Note: the PDK is modified. The flow below ran on IHP SG13G2 with a modified .lib file, in which the cells' delays, pin capacitances and power were randomly rescaled. The results are therefore not those of the original IHP SG13G2. The other PDK files (.lef, .gds, wire RC) are unchanged.

### config.mk
export PLATFORM = ihp-sg13g2
export DESIGN_NAME = branch_unit_flat
export DESIGN_NICKNAME = d
export VERILOG_FILES = /design/src/rtl/branch_unit_if.sv /design/src/rtl/branch_unit.sv /design/src/flat_wrapper.sv
export SDC_FILE = /design/constraint.sdc
export NUM_CORES = 1
export LEC_CHECK = 0
export ABC_AREA = 1
export BUFFER_PORTS_ARGS = -buffer_cell sg13g2_buf_2
export CAP_MARGIN = 10
export CORE_MARGIN = 17
export CORE_UTILIZATION = 55
export DETAILED_ROUTE_END_ITERATION = 16
export GPL_ROUTABILITY_DRIVEN = 0
export GPL_TIMING_DRIVEN = 0
export LIB_FILES = /design/modified/sg13g2_stdcell_typ_1p20V_25C.lib
export PLACE_DENSITY_LB_ADDON = 0.08
export SLEW_MARGIN = 20
export SYNTH_ARGS = -nofsm -noshare
export SYNTH_HDL_FRONTEND = slang
export SYNTH_SLANG_ARGS = --single-unit
export TNS_END_PERCENT = 1
### constraint.sdc
create_clock -name clk -period 0.8 [get_ports clk]
set_input_delay 0 -clock clk [delete_from_list [all_inputs] [get_ports clk]]
set_output_delay 0 -clock clk [all_outputs]
set_load 0.02 [all_outputs]
### src/rtl/branch_unit_if.sv
// rtl/branch_unit_if.sv - branch request, target LUT write and branch result bundle
//
// Purpose: groups every signal between the decode/ALU side and branch_unit so
// the resolver is connected through one port.
// Modports:
//   master - drives prog_ctr, br_valid, br_op, lut_idx, zero_flag, neg_flag,
//            lut_we, lut_waddr, lut_wdata; observes branchFlag, target, phase, ras_err
//   slave  - the resolver side (directions mirrored)
interface branch_unit_if #(
    parameter int D      = 12,
    parameter int LUT_AW = 4
);
    logic [D-1:0]      prog_ctr;
    logic              br_valid;
    logic [2:0]        br_op;
    logic [LUT_AW-1:0] lut_idx;
    logic              zero_flag;
    logic              neg_flag;
    logic              lut_we;
    logic [LUT_AW-1:0] lut_waddr;
    logic [D-1:0]      lut_wdata;
    logic              branchFlag;
    logic [D-1:0]      target;
    logic [2:0]        phase;
    logic              ras_err;

    modport master (
        output prog_ctr, br_valid, br_op, lut_idx, zero_flag, neg_flag,
               lut_we, lut_waddr, lut_wdata,
        input  branchFlag, target, phase, ras_err
    );

    modport slave (
        input  prog_ctr, br_valid, br_op, lut_idx, zero_flag, neg_flag,
               lut_we, lut_waddr, lut_wdata,
        output branchFlag, target, phase, ras_err
    );
endinterface

### src/rtl/branch_unit.sv
// rtl/branch_unit.sv - slot-aligned branch resolver with target LUT and optional return-address stack
//
// Purpose: captures one branch request per instruction slot, evaluates its
// condition against the sampled flags and presents branchFlag/target to the PC
// during phase 0 of the following slot.
// Optional feature macro: BRANCH_UNIT_RAS_EN (return-address stack for CALL/RET).
// Ports:
//   clk   - clock
//   reset - synchronous, active-high
//   bus   - branch_unit_if.slave: request (prog_ctr, br_valid, br_op, lut_idx,
//           zero_flag, neg_flag), LUT write (lut_we, lut_waddr, lut_wdata),
//           results (branchFlag, target, phase, ras_err)
module branch_unit #(
    parameter int D         = 12,
    parameter int PHASES    = 6,
    parameter int LUT_AW    = 4,
    parameter int RAS_DEPTH = 4
) (
    input  logic         clk,
    input  logic         reset,
    branch_unit_if.slave bus
);
    localparam logic [2:0] OP_JMP  = 3'b000;
    localparam logic [2:0] OP_BRZ  = 3'b001;
    localparam logic [2:0] OP_BRNZ = 3'b010;
    localparam logic [2:0] OP_BRN  = 3'b011;
    localparam logic [2:0] OP_CALL = 3'b100;
    localparam logic [2:0] OP_RET  = 3'b101;

    localparam logic [2:0] PH_LAST = 3'(PHASES - 1);

    logic [2:0]        phase_q, phase_d;
    logic              pend_q;
    logic [2:0]        op_q;
    logic [LUT_AW-1:0] idx_q;
    logic              zero_q;
    logic              neg_q;
    logic              flag_q;
    logic [D-1:0]      tgt_q;
    logic [D-1:0]      lut_q [2**LUT_AW];

    logic              commit;
    logic              taken_d;
    logic [D-1:0]      tgt_d;
    logic              ras_nonempty;
    logic [D-1:0]      ras_top;

    // The edge ending the last phase is the one the PC-facing outputs update on.
    assign commit  = (phase_q == PH_LAST);
    assign phase_d = commit ? 3'd0 : phase_q + 3'd1;

    always_comb begin
        taken_d = 1'b0;
        case (op_q)
            OP_JMP, OP_CALL: taken_d = 1'b1;
            OP_BRZ:          taken_d = zero_q;
            OP_BRNZ:         taken_d = !zero_q;
            OP_BRN:          taken_d = neg_q;
            OP_RET:          taken_d = ras_nonempty;
            default:         taken_d = 1'b0;
        endcase
        if (!pend_q) begin
            taken_d = 1'b0;
        end
        tgt_d = '0;
        if (taken_d) begin
            tgt_d = (op_q == OP_RET) ? ras_top : lut_q[idx_q];
        end
    end

    // Outputs load only from the pending registers, so a request arriving in
    // the commit cycle itself waits for the next slot.
    always_ff @(posedge clk) begin
        if (reset) begin
            phase_q <= 3'd0;
            pend_q  <= 1'b0;
            op_q    <= 3'd0;
            idx_q   <= '0;
            zero_q  <= 1'b0;
            neg_q   <= 1'b0;
            flag_q  <= 1'b0;
            tgt_q   <= '0;
        end else begin
            phase_q <= phase_d;
            if (commit) begin
                flag_q <= taken_d;
                tgt_q  <= tgt_d;
            end else begin
                flag_q <= 1'b0;
                tgt_q  <= '0;
            end
            if (bus.br_valid) begin
                pend_q <= 1'b1;
                op_q   <= bus.br_op;
                idx_q  <= bus.lut_idx;
                zero_q <= bus.zero_flag;
                neg_q  <= bus.neg_flag;
            end else if (commit) begin
                pend_q <= 1'b0;
            end
        end
    end

    // Target table survives reset; a write on the commit edge is seen by the next commit.
    always_ff @(posedge clk) begin
        if (bus.lut_we) begin
            lut_q[bus.lut_waddr] <= bus.lut_wdata;
        end
    end

`ifdef BRANCH_UNIT_RAS_EN
    localparam int RW = (RAS_DEPTH > 1) ? $clog2(RAS_DEPTH) : 1;
    localparam int CW = $clog2(RAS_DEPTH + 1);

    logic [D-1:0]  ret_q;
    logic [D-1:0]  ras_q [RAS_DEPTH];
    logic [CW-1:0] cnt_q;
    logic          err_q;
    logic [CW-1:0] top_sel;
    logic          do_push;
    logic          do_pop;

    always_ff @(posedge clk) begin
        if (reset) begin
            ret_q <= '0;
        end else if (bus.br_valid) begin
            ret_q <= bus.prog_ctr + D'(1);
        end
    end

    assign top_sel      = cnt_q - CW'(1);
    assign ras_nonempty = (cnt_q != '0);
    assign ras_top      = ras_q[top_sel[RW-1:0]];
    assign do_push      = commit && pend_q && (op_q == OP_CALL);
    assign do_pop       = commit && pend_q && (op_q == OP_RET);

    // Entry 0 is the oldest; a push onto a full stack shifts it out.
    always_ff @(posedge clk) begin
        if (reset) begin
            cnt_q <= '0;
            err_q <= 1'b0;
        end else if (do_push) begin
            if (cnt_q == CW'(RAS_DEPTH)) begin
                for (int i = 0; i < RAS_DEPTH - 1; i++) begin
                    ras_q[i] <= ras_q[i+1];
                end
                ras_q[RAS_DEPTH-1] <= ret_q;
                err_q <= 1'b1;
            end else begin
                ras_q[cnt_q[RW-1:0]] <= ret_q;
                cnt_q <= cnt_q + CW'(1);
            end
        end else if (do_pop) begin
            if (ras_nonempty) begin
                cnt_q <= cnt_q - CW'(1);
            end else begin
                err_q <= 1'b1;
            end
        end
    end

    assign bus.ras_err = err_q;
`else
    logic unused_ras_inputs;

    assign ras_nonempty      = 1'b0;
    assign ras_top           = '0;
    assign unused_ras_inputs = ^{bus.prog_ctr, 32'(RAS_DEPTH)};
    assign bus.ras_err       = 1'b0;
`endif

    assign bus.branchFlag = flag_q;
    assign bus.target     = tgt_q;
    assign bus.phase      = phase_q;
endmodule

### src/flat_wrapper.sv
// flat-port wrapper written by rule: the top's interface ports become plain ports
module branch_unit_flat 
#(
    parameter int D         = 12,
    parameter int PHASES    = 6,
    parameter int LUT_AW    = 4,
    parameter int RAS_DEPTH = 4
)
  (clk, reset, bus_prog_ctr, bus_br_valid, bus_br_op, bus_lut_idx, bus_zero_flag, bus_neg_flag, bus_lut_we, bus_lut_waddr, bus_lut_wdata, bus_branchFlag, bus_target, bus_phase, bus_ras_err);
  branch_unit_if #(.D(D), .LUT_AW(LUT_AW)) bus_i ();
  input  logic clk;
  input  logic reset;
  input wire logic [$bits(bus_i.prog_ctr)-1:0] bus_prog_ctr;
  input wire logic [$bits(bus_i.br_valid)-1:0] bus_br_valid;
  input wire logic [$bits(bus_i.br_op)-1:0] bus_br_op;
  input wire logic [$bits(bus_i.lut_idx)-1:0] bus_lut_idx;
  input wire logic [$bits(bus_i.zero_flag)-1:0] bus_zero_flag;
  input wire logic [$bits(bus_i.neg_flag)-1:0] bus_neg_flag;
  input wire logic [$bits(bus_i.lut_we)-1:0] bus_lut_we;
  input wire logic [$bits(bus_i.lut_waddr)-1:0] bus_lut_waddr;
  input wire logic [$bits(bus_i.lut_wdata)-1:0] bus_lut_wdata;
  output wire logic [$bits(bus_i.branchFlag)-1:0] bus_branchFlag;
  output wire logic [$bits(bus_i.target)-1:0] bus_target;
  output wire logic [$bits(bus_i.phase)-1:0] bus_phase;
  output wire logic [$bits(bus_i.ras_err)-1:0] bus_ras_err;
  assign bus_i.prog_ctr = bus_prog_ctr;
  assign bus_i.br_valid = bus_br_valid;
  assign bus_i.br_op = bus_br_op;
  assign bus_i.lut_idx = bus_lut_idx;
  assign bus_i.zero_flag = bus_zero_flag;
  assign bus_i.neg_flag = bus_neg_flag;
  assign bus_i.lut_we = bus_lut_we;
  assign bus_i.lut_waddr = bus_lut_waddr;
  assign bus_i.lut_wdata = bus_lut_wdata;
  assign bus_branchFlag = bus_i.branchFlag;
  assign bus_target = bus_i.target;
  assign bus_phase = bus_i.phase;
  assign bus_ras_err = bus_i.ras_err;
  branch_unit #(.D(D), .PHASES(PHASES), .LUT_AW(LUT_AW), .RAS_DEPTH(RAS_DEPTH)) u_core (.clk(clk), .reset(reset), .bus(bus_i));
endmodule
### ihp-sg13g2_excerpts/config.mk
# From ihp-sg13g2/config.mk (excerpt)
# A value set with ?= is a default, which the design's own settings replace.
export DONT_USE_CELLS += \
sg13g2_lgcp_1 \
sg13g2_sighold \
sg13g2_slgcp_1 \
sg13g2_dfrbp_2
export IO_PLACER_V ?= Metal2
export IO_PLACER_H ?= Metal3
export CORE_MARGIN ?= 17.5
export PLACE_DENSITY ?= 0.65
export MIN_ROUTING_LAYER    ?= Metal2
export MAX_ROUTING_LAYER    ?= Metal5
### ihp-sg13g2_excerpts/tech.lef
# From ihp-sg13g2/lef/sg13g2_tech.lef (excerpt)
LAYER Metal1
  TYPE ROUTING ;
  DIRECTION HORIZONTAL ;
  PITCH 0.42 ;
  WIDTH 0.16 ;
END Metal1
LAYER Metal2
  TYPE ROUTING ;
  DIRECTION VERTICAL ;
  PITCH 0.48 ;
  WIDTH 0.20 ;
END Metal2
LAYER Metal3
  TYPE ROUTING ;
  DIRECTION HORIZONTAL ;
  PITCH 0.42 ;
  WIDTH 0.20 ;
END Metal3
LAYER Metal4
  TYPE ROUTING ;
  DIRECTION VERTICAL ;
  PITCH 0.48 ;
  WIDTH 0.20 ;
END Metal4
LAYER Metal5
  TYPE ROUTING ;
  DIRECTION HORIZONTAL ;
  PITCH 0.42 ;
  WIDTH 0.20 ;
END Metal5
# From ihp-sg13g2/lef/sg13g2_stdcell.lef (excerpt)
SITE CoreSite
  CLASS CORE ;
  SIZE 0.48 BY 3.78 ;
END CoreSite
### ihp-sg13g2_excerpts/setRC.tcl
# From ihp-sg13g2/setRC.tcl (excerpt)
# Resistance in kohm and capacitance in pF, per um of wire. Final timing uses extracted values instead.
set_layer_rc -layer Metal2 -resistance 2.53519E-03 -capacitance 1.69121E-04
set_layer_rc -layer Metal3 -resistance 1.54329E-03 -capacitance 1.82832E-04
set_layer_rc -layer Metal4 -resistance 6.31424E-04 -capacitance 1.66454E-04
set_layer_rc -layer Metal5 -resistance 6.84051E-04 -capacitance 8.57431E-05
set_wire_rc -signal -resistance 2.07259E-03 -capacitance 1.73072E-04
set_wire_rc -clock -resistance 2.48603E-03 -capacitance 1.44812E-04
### ihp-sg13g2_excerpts/modified/cells.lib
/* Modified .lib (not the original IHP SG13G2 values) */
/* An excerpt, not the whole library; the values are the modified ones that the flow read. Cells:
   for some kinds of gate, the type with the most total area after synthesis of run 1. Some cells of
   the worst setup path after layout of run 1 are included. Delay tables are given for some arcs of
   that path, cut to the rows and columns near its slews and loads. Further tables are examples,
   with their first few index points only. Everything else is left out. */
/* /design/modified/sg13g2_stdcell_typ_1p20V_25C.lib (modified) */
library (sg13g2_stdcell_typ_1p20V_25C) {
  delay_model : table_lookup;
  capacitive_load_unit (1,pf);
  leakage_power_unit : "1pW";
  time_unit : "1ns";
  voltage_unit : "1V";
  input_threshold_pct_fall : 50;
  input_threshold_pct_rise : 50;
  nom_voltage : 1.2;
  output_threshold_pct_fall : 50;
  output_threshold_pct_rise : 50;
  slew_lower_threshold_pct_fall : 20;
  slew_lower_threshold_pct_rise : 20;
  slew_upper_threshold_pct_fall : 80;
  slew_upper_threshold_pct_rise : 80;
  power_lut_template (POWER_7x7ds1) {
    variable_1 : input_transition_time;
    variable_2 : total_output_net_capacitance;
  }
  lu_table_template (TIMING_DELAY_7x7ds1) {
    variable_1 : input_net_transition;
    variable_2 : total_output_net_capacitance;
  }
  power_lut_template (passive_POWER_7x1ds1) {
    variable_1 : input_transition_time;
  }
  cell (sg13g2_a21oi_1) {
    area : 9.072;
    cell_leakage_power : 52.6594;
    pin (Y) {
      direction : "output";
      function : "!((A1*A2)+B1)";
      timing () {
        related_pin : "A1";
        timing_sense : negative_unate;
        timing_type : combinational;
        cell_rise (TIMING_DELAY_7x7ds1) {
          index_1 ("0.0186, 0.0966");
          index_2 ("0.001, 0.0234");
          values ( \
            "0.041281, 0.157259", \
            "0.0639301, 0.185823" \
          );
        }
      }
    }
    pin (A1) {
      direction : "input";
      capacitance : 0.00364684;
      rise_capacitance : 0.00361296;
      fall_capacitance : 0.00368072;
    }
    pin (A2) {
      direction : "input";
      capacitance : 0.00368988;
      rise_capacitance : 0.00374594;
      fall_capacitance : 0.00363382;
    }
    pin (B1) {
      direction : "input";
      capacitance : 0.00348273;
      rise_capacitance : 0.00356805;
      fall_capacitance : 0.00339743;
    }
  }
  cell (sg13g2_buf_8) {
    area : 23.5872;
    cell_leakage_power : 574.933;
    pin (X) {
      direction : "output";
      function : "A";
      timing () {
        related_pin : "A";
        timing_sense : positive_unate;
        timing_type : combinational;
        cell_fall (TIMING_DELAY_7x7ds1) {
          index_1 ("0.0186, 0.0966, 0.174");
          index_2 ("0.001, 0.1872");
          values ( \
            "0.0535847, 0.109296", \
            "0.0851683, 0.141908", \
            "0.106196, 0.164776" \
          );
        }
      }
    }
    pin (A) {
      direction : "input";
      capacitance : 0.00950802;
      rise_capacitance : 0.00966682;
      fall_capacitance : 0.00934922;
    }
  }
  cell (sg13g2_dfrbpq_1) {
    area : 48.9888;
    cell_leakage_power : 408.413;
    pin (Q) {
      direction : "output";
      function : "IQ";
    }
    pin (CLK) {
      direction : "input";
      capacitance : 0.00274198;
      rise_capacitance : 0.00293966;
      fall_capacitance : 0.00251136;
      internal_power () {
        rise_power (passive_POWER_7x1ds1) {
          index_1 ("0.0186, 0.0966");
          values ( \
            "0.0141399, 0.0136454" \
          );
        }
      }
    }
    pin (D) {
      direction : "input";
      capacitance : 0.00140542;
      rise_capacitance : 0.00139543;
      fall_capacitance : 0.00141542;
    }
    pin (RESET_B) {
      direction : "input";
      capacitance : 0.00503579;
      rise_capacitance : 0.00504562;
      fall_capacitance : 0.0050276;
    }
    ff (IQ,IQN) {
      clear : "RESET_B'";
      clocked_on : "CLK";
      next_state : "D";
    }
  }
  cell (sg13g2_dfrbpq_2) {
    area : 50.8032;
    pin (Q) {
      direction : "output";
      function : "IQ";
      timing () {
        related_pin : "CLK";
        timing_sense : non_unate;
        timing_type : rising_edge;
        cell_rise (TIMING_DELAY_7x7ds1) {
          index_1 ("0.0186, 0.0966");
          index_2 ("0.001, 0.0468");
          values ( \
            "0.150731, 0.215321", \
            "0.184525, 0.249107" \
          );
        }
      }
    }
    pin (CLK) {
      direction : "input";
      capacitance : 0.00275127;
      rise_capacitance : 0.00294928;
      fall_capacitance : 0.00252025;
    }
    pin (D) {
      direction : "input";
      capacitance : 0.00140905;
      rise_capacitance : 0.0013992;
      fall_capacitance : 0.00141891;
    }
    pin (RESET_B) {
      direction : "input";
      capacitance : 0.00507941;
      rise_capacitance : 0.00508967;
      fall_capacitance : 0.00507087;
    }
    ff (IQ,IQN) {
      clear : "RESET_B'";
      clocked_on : "CLK";
      next_state : "D";
    }
  }
  cell (sg13g2_inv_1) {
    area : 5.4432;
    cell_leakage_power : 50.4026;
    pin (Y) {
      direction : "output";
      function : "!(A)";
    }
    pin (A) {
      direction : "input";
      capacitance : 0.0031542;
      rise_capacitance : 0.00321112;
      fall_capacitance : 0.00309728;
    }
  }
  cell (sg13g2_inv_8) {
    area : 18.144;
    pin (Y) {
      direction : "output";
      function : "!(A)";
      timing () {
        related_pin : "A";
        timing_sense : negative_unate;
        timing_type : combinational;
        cell_fall (TIMING_DELAY_7x7ds1) {
          index_1 ("0.0186, 0.0966, 0.174");
          index_2 ("0.001, 0.1872, 0.312");
          values ( \
            "0.0162558, 0.0737607, 0.109289", \
            "0.0317065, 0.120244, 0.159037", \
            "0.0394941, 0.154869, 0.200485" \
          );
        }
      }
    }
    pin (A) {
      direction : "input";
      capacitance : 0.0246958;
      rise_capacitance : 0.0251373;
      fall_capacitance : 0.0242542;
    }
  }
  cell (sg13g2_nand2_1) {
    area : 7.2576;
    cell_leakage_power : 55.247;
    pin (Y) {
      direction : "output";
      function : "!(A*B)";
      timing () {
        related_pin : "A";
        timing_sense : negative_unate;
        timing_type : combinational;
        cell_rise (TIMING_DELAY_7x7ds1) {
          index_1 ("0.0186, 0.0966");
          index_2 ("0.001, 0.0234, 0.039");
          values ( \
            "0.0220365, 0.0842545, 0.126193", \
            "0.0423944, 0.125628, 0.169062" \
          );
        }
      }
    }
    pin (A) {
      direction : "input";
      capacitance : 0.00392486;
      rise_capacitance : 0.00398159;
      fall_capacitance : 0.00386814;
    }
    pin (B) {
      direction : "input";
      capacitance : 0.00405024;
      rise_capacitance : 0.0042106;
      fall_capacitance : 0.00388987;
    }
  }
  cell (sg13g2_nor2_1) {
    area : 7.2576;
    cell_leakage_power : 42.291;
    pin (Y) {
      direction : "output";
      function : "!(A+B)";
      internal_power () {
        related_pin : "B";
        rise_power (POWER_7x7ds1) {
          index_1 ("0.0186, 0.0966, 0.174");
          index_2 ("0.001, 0.0234");
          values ( \
            "0.00328496, 0.00389937", \
            "0.00316228, 0.00352688", \
            "0.00338889, 0.00349435" \
          );
        }
      }
    }
    pin (A) {
      direction : "input";
      capacitance : 0.00285824;
      rise_capacitance : 0.00283145;
      fall_capacitance : 0.00288503;
    }
    pin (B) {
      direction : "input";
      capacitance : 0.00274392;
      rise_capacitance : 0.0028132;
      fall_capacitance : 0.00267462;
    }
  }
  cell (sg13g2_nor2_2) {
    area : 10.8864;
    pin (Y) {
      direction : "output";
      function : "!(A+B)";
      timing () {
        related_pin : "A";
        timing_sense : negative_unate;
        timing_type : combinational;
        cell_fall (TIMING_DELAY_7x7ds1) {
          index_1 ("0.0186, 0.0966");
          index_2 ("0.001, 0.0234, 0.039");
          values ( \
            "0.0191523, 0.0411617, 0.0553965", \
            "0.0396008, 0.0744925, 0.0920889" \
          );
        }
      }
    }
    pin (A) {
      direction : "input";
      capacitance : 0.00545512;
      rise_capacitance : 0.00541214;
      fall_capacitance : 0.0054981;
    }
    pin (B) {
      direction : "input";
      capacitance : 0.00526806;
      rise_capacitance : 0.00540605;
      fall_capacitance : 0.00513006;
    }
  }
  cell (sg13g2_nor2b_2) {
    area : 12.7008;
    pin (Y) {
      direction : "output";
      function : "!(A+!B_N)";
      timing () {
        related_pin : "B_N";
        timing_sense : positive_unate;
        timing_type : combinational;
        cell_fall (TIMING_DELAY_7x7ds1) {
          index_1 ("0.0186, 0.0966, 0.174");
          index_2 ("0.001, 0.0468, 0.078");
          values ( \
            "0.0567402, 0.105119, 0.134384", \
            "0.0865404, 0.13577, 0.165089", \
            "0.1065, 0.156861, 0.186254" \
          );
        }
      }
    }
    pin (A) {
      direction : "input";
      capacitance : 0.00533135;
      rise_capacitance : 0.0054783;
      fall_capacitance : 0.00518441;
    }
    pin (B_N) {
      direction : "input";
      capacitance : 0.00251964;
      rise_capacitance : 0.00256152;
      fall_capacitance : 0.00247776;
    }
  }
  cell (sg13g2_o21ai_1) {
    area : 9.072;
    cell_leakage_power : 59.5208;
    pin (Y) {
      direction : "output";
      function : "!((A1+A2)*B1)";
      timing () {
        related_pin : "A1";
        timing_sense : negative_unate;
        timing_type : combinational;
        cell_fall (TIMING_DELAY_7x7ds1) {
          index_1 ("0.0186, 0.0966, 0.174");
          index_2 ("0.001, 0.0234, 0.039");
          values ( \
            "0.031513, 0.0961411, 0.140145", \
            "0.0497843, 0.120057, 0.16438", \
            "0.0611225, 0.140283, 0.186356" \
          );
        }
      }
      internal_power () {
        related_pin : "B1";
        rise_power (POWER_7x7ds1) {
          index_1 ("0.0186, 0.0966, 0.174");
          index_2 ("0.001, 0.0234");
          values ( \
            "0.00215767, 0.00281199", \
            "0.00196227, 0.00251127", \
            "0.00215119, 0.00232698" \
          );
        }
      }
    }
    pin (A1) {
      direction : "input";
      capacitance : 0.00424815;
      rise_capacitance : 0.00436487;
      fall_capacitance : 0.00413144;
    }
    pin (A2) {
      direction : "input";
      capacitance : 0.00420916;
      rise_capacitance : 0.0044447;
      fall_capacitance : 0.00397361;
    }
    pin (B1) {
      direction : "input";
      capacitance : 0.00404413;
      rise_capacitance : 0.00415752;
      fall_capacitance : 0.00393075;
    }
  }
  cell (sg13g2_tiehi) {
    area : 7.2576;
    cell_leakage_power : 45.8722;
    pin (L_HI) {
      direction : "output";
      function : "1";
    }
  }
}
Results with the modified .lib:
# Word-level counts from Yosys, hierarchy flattened
# Memories as Yosys holds them, arrays and structs flattened. A register that Yosys moved wholly into a read port is not among the register bits.
# Index checks and enable logic that the tools add are counted.
word_totals:
  ff_bits: 14
  ramBits: 192
  in_bits: 41
  elab_cells: 30
  n_memories: 1
classes:
  n_addsub: 1
  eq_ne: 6
  muxes: 6
  bitwise: 2
  reduce_logical: 7
mem_list:
  columns: ["name", "words", "word_bits", "rd", "rd_ports_with_merged_regs", "wr", "line_no", "text"]
  rows:
  - ["u_core.lut_q", 16, 12, 1, 1, 1, "branch_unit.sv:40", "logic [D-1:0] lut_q [2**LUT_AW];"]
ops:
  columns: ["op", "count"]
  rows:
  - ["$eq 3x3->1 const B", 3]
  - ["$eq 3x2->1 const B", 2]
  - ["$reduce_or 2->1", 3]
  - ["$mux 1", 5]
  - ["$pmux 1 s4", 1]
  - ["$reduce_or 4->1", 1]
  - ["$add 3x1->3 const B", 1]
  - ["$eq 3x1->1 const B", 1]
  - ["$logic_not 3->1", 1]
  - ["$not 1->1", 2]
  - ["$reduce_bool 2->1", 1]
  - ["$logic_not 1->1", 1]

# Longest topological paths before layout
# Gate-level depths: netlist of run 1.
logic_depth:
  ltp_word: 6
  depth_mapped: 10
  ltp_nobuf: 8

# Least setup slack after synthesis of run 1
# Ideal clock, no wire load.
synth_path:
  kind: "flip-flop to flip-flop"
  from: "register u_core.phase_q[0] (netlist: u_core.bus.phase[0])"
  to: "register u_core.tgt_q[1] (netlist: u_core.bus.target[1]) (read register of u_core.lut_q)"
  setup_ns: 0.106
  t_arrival_ns: 0.691
  required_time_ns: 0.694
  path_slack_ns: 0.003
  path_stages_with_launch: 9
  path_buffers: 0
  path_cell_list: "dfrbpq_1 > inv_2 > nor2b_2 > nand2_1 > nor3_1 > o21ai_1 > inv_4 > o21ai_1 > nor2b_1"
synth_via:
  elab_chain_len: 3
synth_rtl:
  columns: ["item", "line_no", "text"]
  rows:
  - ["start: declaration", "branch_unit.sv:32", "logic [2:0] phase_q, phase_d;"]
  - ["start signal: assignment", "branch_unit.sv:84", "phase_q <= phase_d;"]
  - ["$eq 3x3->1", "branch_unit.sv:49", "assign commit = (phase_q == PH_LAST);"]
  - ["$not 1->1 (no source line)", null, null]
  - ["$reduce_or 4->1 (no source line)", null, null]
  - ["end: declaration", "branch_unit.sv:39", "logic [D-1:0] tgt_q;"]
# Every way passes these cells.
# A chain may end at the register's enable or synchronous reset.

# Use of the excerpt's cells after synthesis of run 1
synth_cells_by_type:
  columns: ["cell_type", "count", "total_area_um2"]
  rows:
  - ["dfrbpq_1", 218, 10679.6]
  - ["nor2_1", 273, 1981.3]
  - ["o21ai_1", 179, 1623.9]
  - ["a21oi_1", 82, 743.9]
  - ["buf_8", 25, 589.7]
  - ["nand2_1", 81, 587.9]
  - ["inv_1", 68, 370.1]
  - ["nor2_2", 31, 337.5]
  - ["nor2b_2", 1, 12.7]
  - ["tiehi", 1, 7.3]
  - ["other types (14)", 249, 2551.0]
  - ["total", 1208, 19484.8]

# Slew, load and delay along the final worst setup path of run 1
# Extracted parasitics: loads include the wires, and delays are computed at the effective capacitance, not at the whole load.
layout_launch:
  kind: "flip-flop to flip-flop"
  launch_clock_arrival_ns: 0.2602
layout_arcs:
  columns: ["cell_type", "pins", "edge_in_out", "input_wire_delay_ns", "input_transition_ns", "fanout", "load_cap_pF", "arc_delay_ns", "out_arrival_ns"]
  rows:
  - ["dfrbpq_2", "CLK -> Q", "rise -> rise", 0.0000, 0.0236, 2, 0.0246, 0.1861, 0.4463]
  - ["buf_16", "A -> X", "rise -> rise", 0.0001, 0.0553, 8, 0.0879, 0.0762, 0.5226]
  - ["inv_8", "A -> Y", "rise -> fall", 0.0039, 0.0311, 5, 0.0386, 0.0312, 0.5576]
  - ["buf_16", "A -> X", "fall -> fall", 0.0004, 0.0227, 2, 0.0287, 0.0594, 0.6175]
  - ["buf_16", "A -> X", "fall -> fall", 0.0005, 0.0182, 6, 0.0948, 0.0664, 0.6844]
  - ["buf_8", "A -> X", "fall -> fall", 0.0016, 0.0278, 3, 0.0432, 0.0698, 0.7559]
  - ["buf_16", "A -> X", "fall -> fall", 0.0005, 0.0262, 8, 0.0535, 0.0642, 0.8206]
  - ["nor2_2", "B -> Y", "fall -> rise", 0.0018, 0.0219, 1, 0.0061, 0.0385, 0.8610]
  - ["nor2_2", "A -> Y", "rise -> fall", 0.0000, 0.0350, 1, 0.0080, 0.0311, 0.8922]
  - ["nor3_2", "B -> Y", "fall -> rise", 0.0001, 0.0222, 1, 0.0256, 0.1422, 1.0345]
  - ["o21ai_1", "A1 -> Y", "rise -> fall", 0.0008, 0.1547, 1, 0.0088, 0.0849, 1.1202]
  - ["nor2b_2", "B_N -> Y", "fall -> fall", 0.0001, 0.0551, 1, 0.0137, 0.0841, 1.2044]
layout_capture:
  t_arrival_ns: 1.2047
  required_time_ns: 0.9520
  path_slack_ns: -0.2527

Results with the modified .lib:
==> results of run 1 <==
==> state kept, by name, summed over array words and instances (netlist names) <==
signal and cells:
u_core.bus.branchFlag 1, u_core.bus.phase 3, u_core.bus.target 12, u_core.idx_q 4, u_core.lut_q 192, u_core.neg_q 1, u_core.op_q 3, u_core.pend_q 1
u_core.zero_q 1
==> what timing repair did <==
item,in CTS,in global routing
hold buffers,25,2
hold endpoints to repair,54,5
setup endpoints to repair,124,97
setup buffers,6,1
pin swaps,32,14
resized for setup,192,44
==> worst max-delay path by stage <==
stage	to	slack, ps
after floorplan	u_core.bus.target[1]$_SDFF_PP0_	3
after global placement	u_core.bus.target[9]$_SDFF_PP0_	-330
after detailed placement	u_core.bus.target[2]$_SDFF_PP0_	-820
after CTS	u_core.bus.target[8]$_SDFF_PP0_	-210
after global routing	u_core.bus.target[10]$_SDFF_PP0_	-280
final	u_core.bus.target[10]$_SDFF_PP0_	-250
==> logic make-up (layout without fill, tap and decap cells) <==
kind of cell	count (synthesis)	in the layout	share of synthesized area, %
AOI/OAI and AO/OA	304	304	15.4
buffers and inverters	162	351	8.16
and+or+nand+nor	522	522	21.6
DFF	218	218	54.8
other	2	219	0.0745
==> stage by stage <==
step | power (mW) | hold slack, ps | utilization (%)
after global routing | 36.5 | 47.6 | 72.8
after CTS | 35.4 | 33.9 | 72.0
after global placement | 26.7 | 120 | 61.6
after floorplan | 25.8 | 50.0 | -
after detailed placement | 27.0 | 124 | 63.3
final | 35.7 | 50.1 | 72.8
==> layout by cell type, fill, tap and decap left out <==
master         instances
nor2_1               251
tiehi                218
dfrbpq_1             216
o21ai_1              179
a21oi_1               82
nand2_1               80
buf_2                 75
inv_1                 66
nor2_2                53
buf_1                 53
buf_8                 51
nor3_1                48
a21oi_2               43
buf_16                41
nor3_2                37
buf_4                 34
dlygate4sd3_1         26
nand2_2               24
nor2b_1               16
nor2b_2                8
nand3b_1               2
nand2b_1               2
inv_2                  2
inv_4                  2
dfrbpq_2               2
nand3_1                1
inv_8                  1
tielo                  1
==> routing by layer <==
layer   vias to the layer above  wire (um)  track usage [%]  part of all wire [%]
Metal4                        7       3690             1.03                   7.2
Metal2                     4603      24900             33.3                    49
Metal1                     4724          -                -                     -
Metal5                        -         76                0                  0.15
Metal3                      478      22600             21.9                    44
==> power groups by stage <==
stage / clock network [mW] / logic, mW / registers [mW]
6_report: 7.98 / 4.55 / 23.1
5_1_grt: 8.30 / 4.93 / 23.2
4_1_cts: 7.93 / 4.34 / 23.1
3_5_place_dp: 0 / 3.85 / 23.2
3_3_place_gp: 0 / 3.61 / 23.1
2_1_floorplan: 0 / 2.84 / 23.0
==> layout make-up <==
cell class              instances  area share, %
multi-input cells             826           29.9
tie cells                     219           6.28
clock buffers                  34           5.66
inverters                      71           1.63
plain buffers                  90           5.66
repair buffers                156           8.61
flip-flops and latches        218           42.2
==> critical path: cells and delay by family, from the launching register on <==
kind | cells | cell delay (ps)
and+or+nand+nor | 4 | 290
DFF | 1 | 190
AOI/OAI and AO/OA | 1 | 80
buffers and inverters | 6 | 370
==> run summary, run 1 <==
num rows: 49
Hold Path End: u_core.lut_q[2][10]$_DFFE_PP_
CP peak stage delay: 190 ps
root buf cell: buf_8
R2R Path End: u_core.bus.target[10]$_SDFF_PP0_
I/O pins: 58
vias in the first global route: 9696
combinational share of power: 12.8%
max-fanout violation count: 0
Slew Viols, Final: 0
post-synthesis sequential area ratio: 54.8%
dpl ws: -815 ps
Max IR drop VDD: 18.9 mV
Sequential Power Share: 64.8%
worst reg-to-reg setup slack: -250 ps
clk buf depth: 3
setup violators final: 12
Post-synth top cells: 273 x nor2_1, 218 x dfrbpq_1, 179 x o21ai_1, 84 x nor3_1, 82 x a21oi_1
slowest stage cell, crit path: dfrbpq_2
hold_sp: bus_lut_wdata[10]
placed cell area: 22000 sq um
Via density: 6.08
outcome: complete, but fails checks
Taps Inserted: 0
Initial Util: 56.1%
Post-Syn Instances: 1208
top-area cell type share of the netlist area: 54.8%
fin worst setup slack: -253 ps
Lkg Pwr: 600 nW
Port Buffers: 39
top cells by area, synth: dfrbpq_1 55%, nor2_1 10%, o21ai_1 8.3%
core area: 34800 sq um
final hold violation count: 0
initial antenna violation count: 0
power share of the clock group: 22.4%
initial DRC count: 642
gr ovfl total: 0
pwr dens: 1410 nW/um^2
fin cells: 1614
Yosys top cell by area: dfrbpq_1
switching portion of total power: 18.3%
placed cells: 1547
WL/cell: 31.7 um
Worst Setup End Kind: flop
final-stage net count: 1656
area grow syn2layout: 29.9%
synth unique cells: 24
DRT antenna net count: 0
Arr. time, crit path: 1200 ps
DIE AREA: 49400 sq um
Min-Delay Path Class: primary input to flop
share of cells above drive strength 1: 23.1%
crit-path cells: buf_16, inv_8, buf_16, buf_16, buf_8, buf_16, nor2_2, nor2_2, nor3_2, o21ai_1, nor2b_2
router iterations before antenna repair: 5
Sw Pwr: 6.53 mW
Setup TNS Final: -2580 ps
internal power: 29.1 mW
Antenna Diode Count: 0
most frequent CP cell: buf_16
failing checks: setup timing
Fmax achieved: 0.950 GHz
register area: 10700 sq um
Final min period: 1050 ps
critical path peak fanout: 8
count leader, synth: nor2_1
cell count of the worst hold path: 3
RSZ-0062 raised after global routing: true
Crit. Startpoint: u_core.idx_q[2]$_SDFFE_PP0P_
clk_skew: 6.37 ps
area of the multi-input gates: 7570 sq um
CTS tree: done
cell area after layout: 25300 sq um
Die X: 222 um
Slew headroom: 83.6%
CTS buffer count: 33
Most used DFF post-synth: dfrbpq_1
first-pass GRT wire length: 75000 um
critical path class: flop to flop
largest net degree at the start of global routing: 9
GR Util All Layers: 13.7%
CTS sink count: 218
Yosys warnings: 1
fillers: 1558
critical path required time: 950 ps
H-tree Lvls: 2
R2R cell count: 11
Die Ht: 222 um
# DRC: 0
Worst-Skew Late Latency: 260 ps
Max Cap Viol: 0
DP HPWL: 38000 um
Yosys reg bits: 218
CP Launch Type: flop
Post-Syn Area: 19500 sq um
Final period util: 132%
RR Startpoint: u_core.idx_q[2]$_SDFFE_PP0P_
Post-Syn Area per Cell: 16.1 sq um
via count: 9812
register clock-pin slew on the reported worst setup and hold paths: 20 ps
Slew @ Worst Pin: 412 ps
final wirelength: 51200 um
Power figures use the tool's default switching activity.
==> run 2: changes to the inputs <==
--- a/config.mk
+++ b/config.mk
@@ -8,8 +8,10 @@
 export ABC_AREA = 1
 export BUFFER_PORTS_ARGS = -buffer_cell sg13g2_buf_2
 export CAP_MARGIN = 10
+export CELL_PAD_IN_SITES_DETAIL_PLACEMENT = 0
+export CELL_PAD_IN_SITES_GLOBAL_PLACEMENT = 1
 export CORE_MARGIN = 17
-export CORE_UTILIZATION = 55
+export CORE_UTILIZATION = 44
 export DETAILED_ROUTE_END_ITERATION = 16
 export GPL_ROUTABILITY_DRIVEN = 0
 export GPL_TIMING_DRIVEN = 0
Results with the modified .lib:
==> run summary, run 2 (synthesized netlist as in run 1, its figures left out) <==
Antenna Diode Count: 0
routed length on Metal2: 26600 um
Max IR drop VDD: 23.2 mV
Port Buffers: 39
initial DRC count: 526
RSZ-0062 raised after global routing: true
Via density: 5.89
crit-path cells: buf_8, inv_8, buf_16, buf_16, buf_16, buf_16, buf_2, o21ai_1, nor2b_1, nor3_2, nor3_1, nor3_2
# DRC: 0
Final period util: 135%
Tot Pwr: 35.7 mW
CTS tree: done
power share of the clock group: 22.6%
CP delay by family, top: buffers and inverters
commonest non-fill, non-tap cell in the layout: nor2_1
setup violators final: 25
Min-Delay Path Class: primary input to flop
vias in the first global route: 9630
area grow syn2layout: 29.4%
Max Cap Viol: 0
register clock-pin slew on the reported worst setup and hold paths: 20 ps
Sequential Power Share: 64.8%
Arr. time, crit path: 1220 ps
highest metal used: Metal5
Die Ht: 244 um
router iterations before antenna repair: 4
largest net degree at the start of global routing: 9
fillers: 2376
most frequent cells in the layout: 254 x nor2_1, 218 x tiehi, 216 x dfrbpq_1
critical path class: flop to flop
Largest Register: u_core.lut_q
fin worst setup slack: -280 ps
core area: 43600 sq um
GR Util All Layers: 12.1%
Slew @ Worst Pin: 360 ps
cell area after layout: 25200 sq um
Taps Inserted: 0
WL/cell: 34.0 um
critical path peak fanout: 8
Fmax achieved: 0.926 GHz
Worst Path Buf+Inv: 7
Slew headroom: 85.7%
Worst-Skew Late Latency: 260 ps
first-pass GRT wire length: 77900 um
placed cell area: 22000 sq um
Lkg Pwr: 1020 nW
Slew Viols, Final: 0
Metal4 WL post-DR: 2080 um
CTS buffer count: 33
Initial Util: 44.7%
Worst Setup End Kind: flop
failing checks: setup timing
CTS sink count: 218
root buf cell: buf_8
Final min period: 1080 ps
CP Launch Type: flop
most frequent CP cell: buf_16
CP peak stage delay: 190 ps
Metal3 WL post-DR: 26100 um
clk buf depth: 3
final hold violation count: 0
combinational share of power: 12.6%
DIE AREA: 59700 sq um
critical path required time: 940 ps
num rows: 55
DRT antenna net count: 0
final wirelength: 54700 um
slowest stage cell, crit path: dfrbpq_2
Sw Pwr: 6.57 mW
gr ovfl total: 0
outcome: complete, but fails checks
switching portion of total power: 18.4%
via count: 9491
internal power: 29.1 mW
Die X: 244 um
H-tree Lvls: 2
pwr dens: 1410 nW/um^2
share of cells above drive strength 1: 23.0%
number of flip-flops in the largest register: 192
initial antenna violation count: 0
final-stage net count: 1653
max-fanout violation count: 0
worst reg-to-reg setup slack: -280 ps
I/O pins: 58
clk_skew: 4.28 ps
DP HPWL: 41300 um
==> run 2: cell type report <==
class                      count  area (sq um)  share of cell area (%)
inverter                      71           414                    1.64
buffer                        90          1400                    5.57
sequential                   218         10700                    42.4
clock buffer                  34          1430                    5.68
multi-input combinational    826          7540                    29.9
tie                          219          1590                    6.30
timing repair buffer         153          2150                    8.53
==> run 2: worst paths after layout <==
| path | startpoint | end | cells past startpoint |
|---|---|---|---|
| worst max-delay path | u_core.idx_q[2]$_SDFFE_PP0P_ | u_core.bus.target[9]$_SDFF_PP0_ | 12 |
| worst min-delay path | bus_lut_wdata[3] | u_core.lut_q[2][3]$_DFFE_PP_ | 3 |
| worst max register to register | u_core.idx_q[2]$_SDFFE_PP0P_ | u_core.bus.target[9]$_SDFF_PP0_ | 12 |
| worst min register to register | u_core.bus.phase[0]$_SDFF_PP0_ | u_core.bus.phase[0]$_SDFF_PP0_ | 1 |
==> run 2: worst register-to-register path, delay by kind of cell (launching register included) <==
family                 cells  stage delay (ps)
buffers and inverters      7              440
AOI/OAI and AO/OA          1               60
DFF                        1              190
and+or+nand+nor            4              270
==> run 2: timing repair <==
action	CTS	global route
endpoints found under the setup margin	109	105
pin swaps	28	13
endpoints found under the hold margin	54	6
gates resized for setup	203	34
hold buffers	21	1
setup buffers	8	1
==> run 2: stage by stage <==
step	utilization, %	hold WS [ps]	cells	TNS (ps)	setup slack (ps)
CTS	57.2	9.60	1609	-3970	-254
floorplan	-	50.0	1425	0	2.94
global route	57.8	16.0	1611	-3750	-312
detailed placement	50.5	122	1547	-58880	-845
finish	57.8	18.6	1611	-3110	-280
global placement	49.1	123	1464	-24050	-410
==> run 2: power groups by stage <==
stage	combinational, mW	clock (mW)	sequential, mW
finish	4.50	8.04	23.1
global placement	3.70	0	23.2
global route	4.92	8.41	23.2
floorplan	2.84	0	23.0
detailed placement	3.91	0	23.2
CTS	4.36	8.04	23.1
==> run 2: per-layer routing <==
metal / global-route usage (%) / vias to the layer above
Metal1: - / 4707
Metal2: 28.0 / 4531
Metal3: 20.7 / 249
Metal4: 0.504 / 4
Metal5: 0 / -
==> run 3: changes to the inputs <==
--- a/config.mk
+++ b/config.mk
@@ -6,13 +6,13 @@
 export NUM_CORES = 1
 export LEC_CHECK = 0
 export ABC_AREA = 1
-export BUFFER_PORTS_ARGS = -buffer_cell sg13g2_buf_2
 export CAP_MARGIN = 10
 export CELL_PAD_IN_SITES_DETAIL_PLACEMENT = 0
 export CELL_PAD_IN_SITES_GLOBAL_PLACEMENT = 1
 export CORE_MARGIN = 17
-export CORE_UTILIZATION = 44
+export CORE_UTILIZATION = 45
 export DETAILED_ROUTE_END_ITERATION = 16
+export DONT_BUFFER_PORTS = 1
 export GPL_ROUTABILITY_DRIVEN = 0
 export GPL_TIMING_DRIVEN = 0
 export LIB_FILES = /design/modified/sg13g2_stdcell_typ_1p20V_25C.lib
Results with the modified .lib:
==> run summary, run 3 (synthesized netlist as in run 1, its figures left out) <==
H-tree Lvls: 2
Fmax achieved: 0.982 GHz
R2R Path End: u_core.bus.target[0]$_SDFF_PP0_
Port Buffers: 0
Largest Register: u_core.lut_q
# DRC: 0
highest metal used: Metal4
fillers: 2270
Tot Pwr: 35.6 mW
routed length on Metal2: 25800 um
R2R cell count: 10
final wirelength: 52900 um
max-fanout violation count: 0
Arr. time, crit path: 1160 ps
Final period util: 127%
Max IR drop VDD: 19.6 mV
final-stage net count: 1622
final hold violation count: 0
Lkg Pwr: 971 nW
crit-path cells: buf_16, buf_4, buf_8, buf_8, buf_8, o21ai_1, nor2_1, nor3_1, o21ai_1, nor2b_2
CP Launch Type: flop
CP delay by family, top: buffers and inverters
I/O pins: 58
commonest non-fill, non-tap cell in the layout: nor2_1
Worst Setup End Kind: flop
failing checks: setup timing
outcome: complete, but fails checks
slowest stage cell, crit path: dfrbpq_2
clk buf depth: 3
worst reg-to-reg setup slack: -220 ps
Min-Delay Path Class: primary input to flop
router iterations before antenna repair: 4
Die Ht: 242 um
most frequent cells in the layout: 260 x nor2_1, 218 x tiehi, 215 x dfrbpq_1
placed cell area: 21700 sq um
CTS buffer count: 33
Slew @ Worst Pin: 435 ps
Final min period: 1020 ps
Worst-Skew Late Latency: 260 ps
critical path required time: 940 ps
Slew headroom: 82.6%
fin worst setup slack: -218 ps
GR Util All Layers: 12.0%
WL/cell: 33.5 um
register clock-pin slew on the reported worst setup and hold paths: 20 ps
num rows: 54
share of cells above drive strength 1: 21.3%
largest net degree at the start of global routing: 9
critical path class: flop to flop
DP HPWL: 40700 um
Worst Path Buf+Inv: 5
via count: 9233
Taps Inserted: 0
Via density: 5.84
Max Cap Viol: 0
hold slack final: 15.8 ps
setup violators final: 12
clk_skew: 4.30 ps
crit path to: u_core.bus.target[0]$_SDFF_PP0_
initial DRC count: 572
first-pass GRT wire length: 76100 um
CTS tree: done
root buf cell: buf_8
critical path peak fanout: 8
Initial Util: 46.0%
CP peak stage delay: 180 ps
Antenna Diode Count: 0
Metal3 WL post-DR: 24500 um
cell area after layout: 24900 sq um
core area: 42300 sq um
final core occ: 58.9%
vias in the first global route: 9460
number of flip-flops in the largest register: 192
Crit. Startpoint: u_core.idx_q[2]$_SDFFE_PP0P_
Slew Viols, Final: 0
pwr dens: 1430 nW/um^2
initial antenna violation count: 0
RSZ-0062 raised after global routing: true
Die X: 242 um
dpl ws: -894 ps
most frequent CP cell: buf_8
Metal4 WL post-DR: 2620 um
DRT antenna net count: 0
CTS sink count: 218
CP Depth: 10
DIE AREA: 58600 sq um
gr ovfl total: 0
RR Startpoint: u_core.idx_q[2]$_SDFFE_PP0P_
area grow syn2layout: 28.0%
run 3: cell types whose count changed in the layout (fill, tap and decap cells not counted), moves of 3 or more:
cell,before,now
buf_16,39,36
nor2_1,254,260
buf_2,82,46
inv_1,66,63
nor2b_1,18,13
buf_4,24,28
nor2b_2,6,11
nor2_2,50,44
dlygate4sd3_1,21,30
dlygate4sd2_1,0,4
buf_1,51,43
inv_2,2,6
run 3: worst min-delay path, stage by stage:
cell     delay, ps
nor3_2          40
nand2_2         70
buf_2           90
o21ai_1         30
run 3: worst min path at each step:
stage	startpoint	end	cells past startpoint
floorplan	reset	u_core.bus.phase[2]$_SDFF_PP0_	1
finish	bus_lut_waddr[0]	u_core.lut_q[4][3]$_DFFE_PP_	4
global placement	reset	u_core.bus.phase[2]$_SDFF_PP0_	1
global route	bus_lut_wdata[11]	u_core.lut_q[5][11]$_DFFE_PP_	2
CTS	bus_lut_waddr[0]	u_core.lut_q[4][3]$_DFFE_PP_	4
detailed placement	reset	u_core.bus.phase[2]$_SDFF_PP0_	1
run 3: layer usage:
layer | vias to the layer above | GRT usage [%]
Metal2 | 4317 | 28.0
Metal4 | 0 | 0.670
Metal5 | - | 0
Metal1 | 4658 | -
Metal3 | 258 | 20.1
run 3: repair_timing:
item,4_1_cts,5_1_grt
setup buffers,5,0
endpoints found under the setup margin,88,132
resized for setup,179,63
hold buffers,34,0
hold endpoints to repair,78,0
pin swaps,23,17
run 3: final cells by class:
class	count	area, sq um	area share (%)
Sequential cell	218	10700	42.8
Timing Repair Buffer	122	1890	7.57
Multi-Input combinational cell	826	7530	30.2
Inverter	71	432	1.73
Tie cell	219	1590	6.37
Buffer	90	1390	5.56
Clock buffer	34	1430	5.75
run 3: where the power goes:
group	internal [mW]	total, mW	switching, mW
sequential	22.4	23.1	0.721
combinational	2.09	4.50	2.41
clock	4.68	7.99	3.30
run 3: per-stage QoR:
stage	instances	setup TNS, ps
6_report	1580	-2470
3_3_place_gp	1425	-13610
3_5_place_dp	1508	-50920
2_1_floorplan	1425	0
5_1_grt	1580	-3150
4_1_cts	1580	-9450
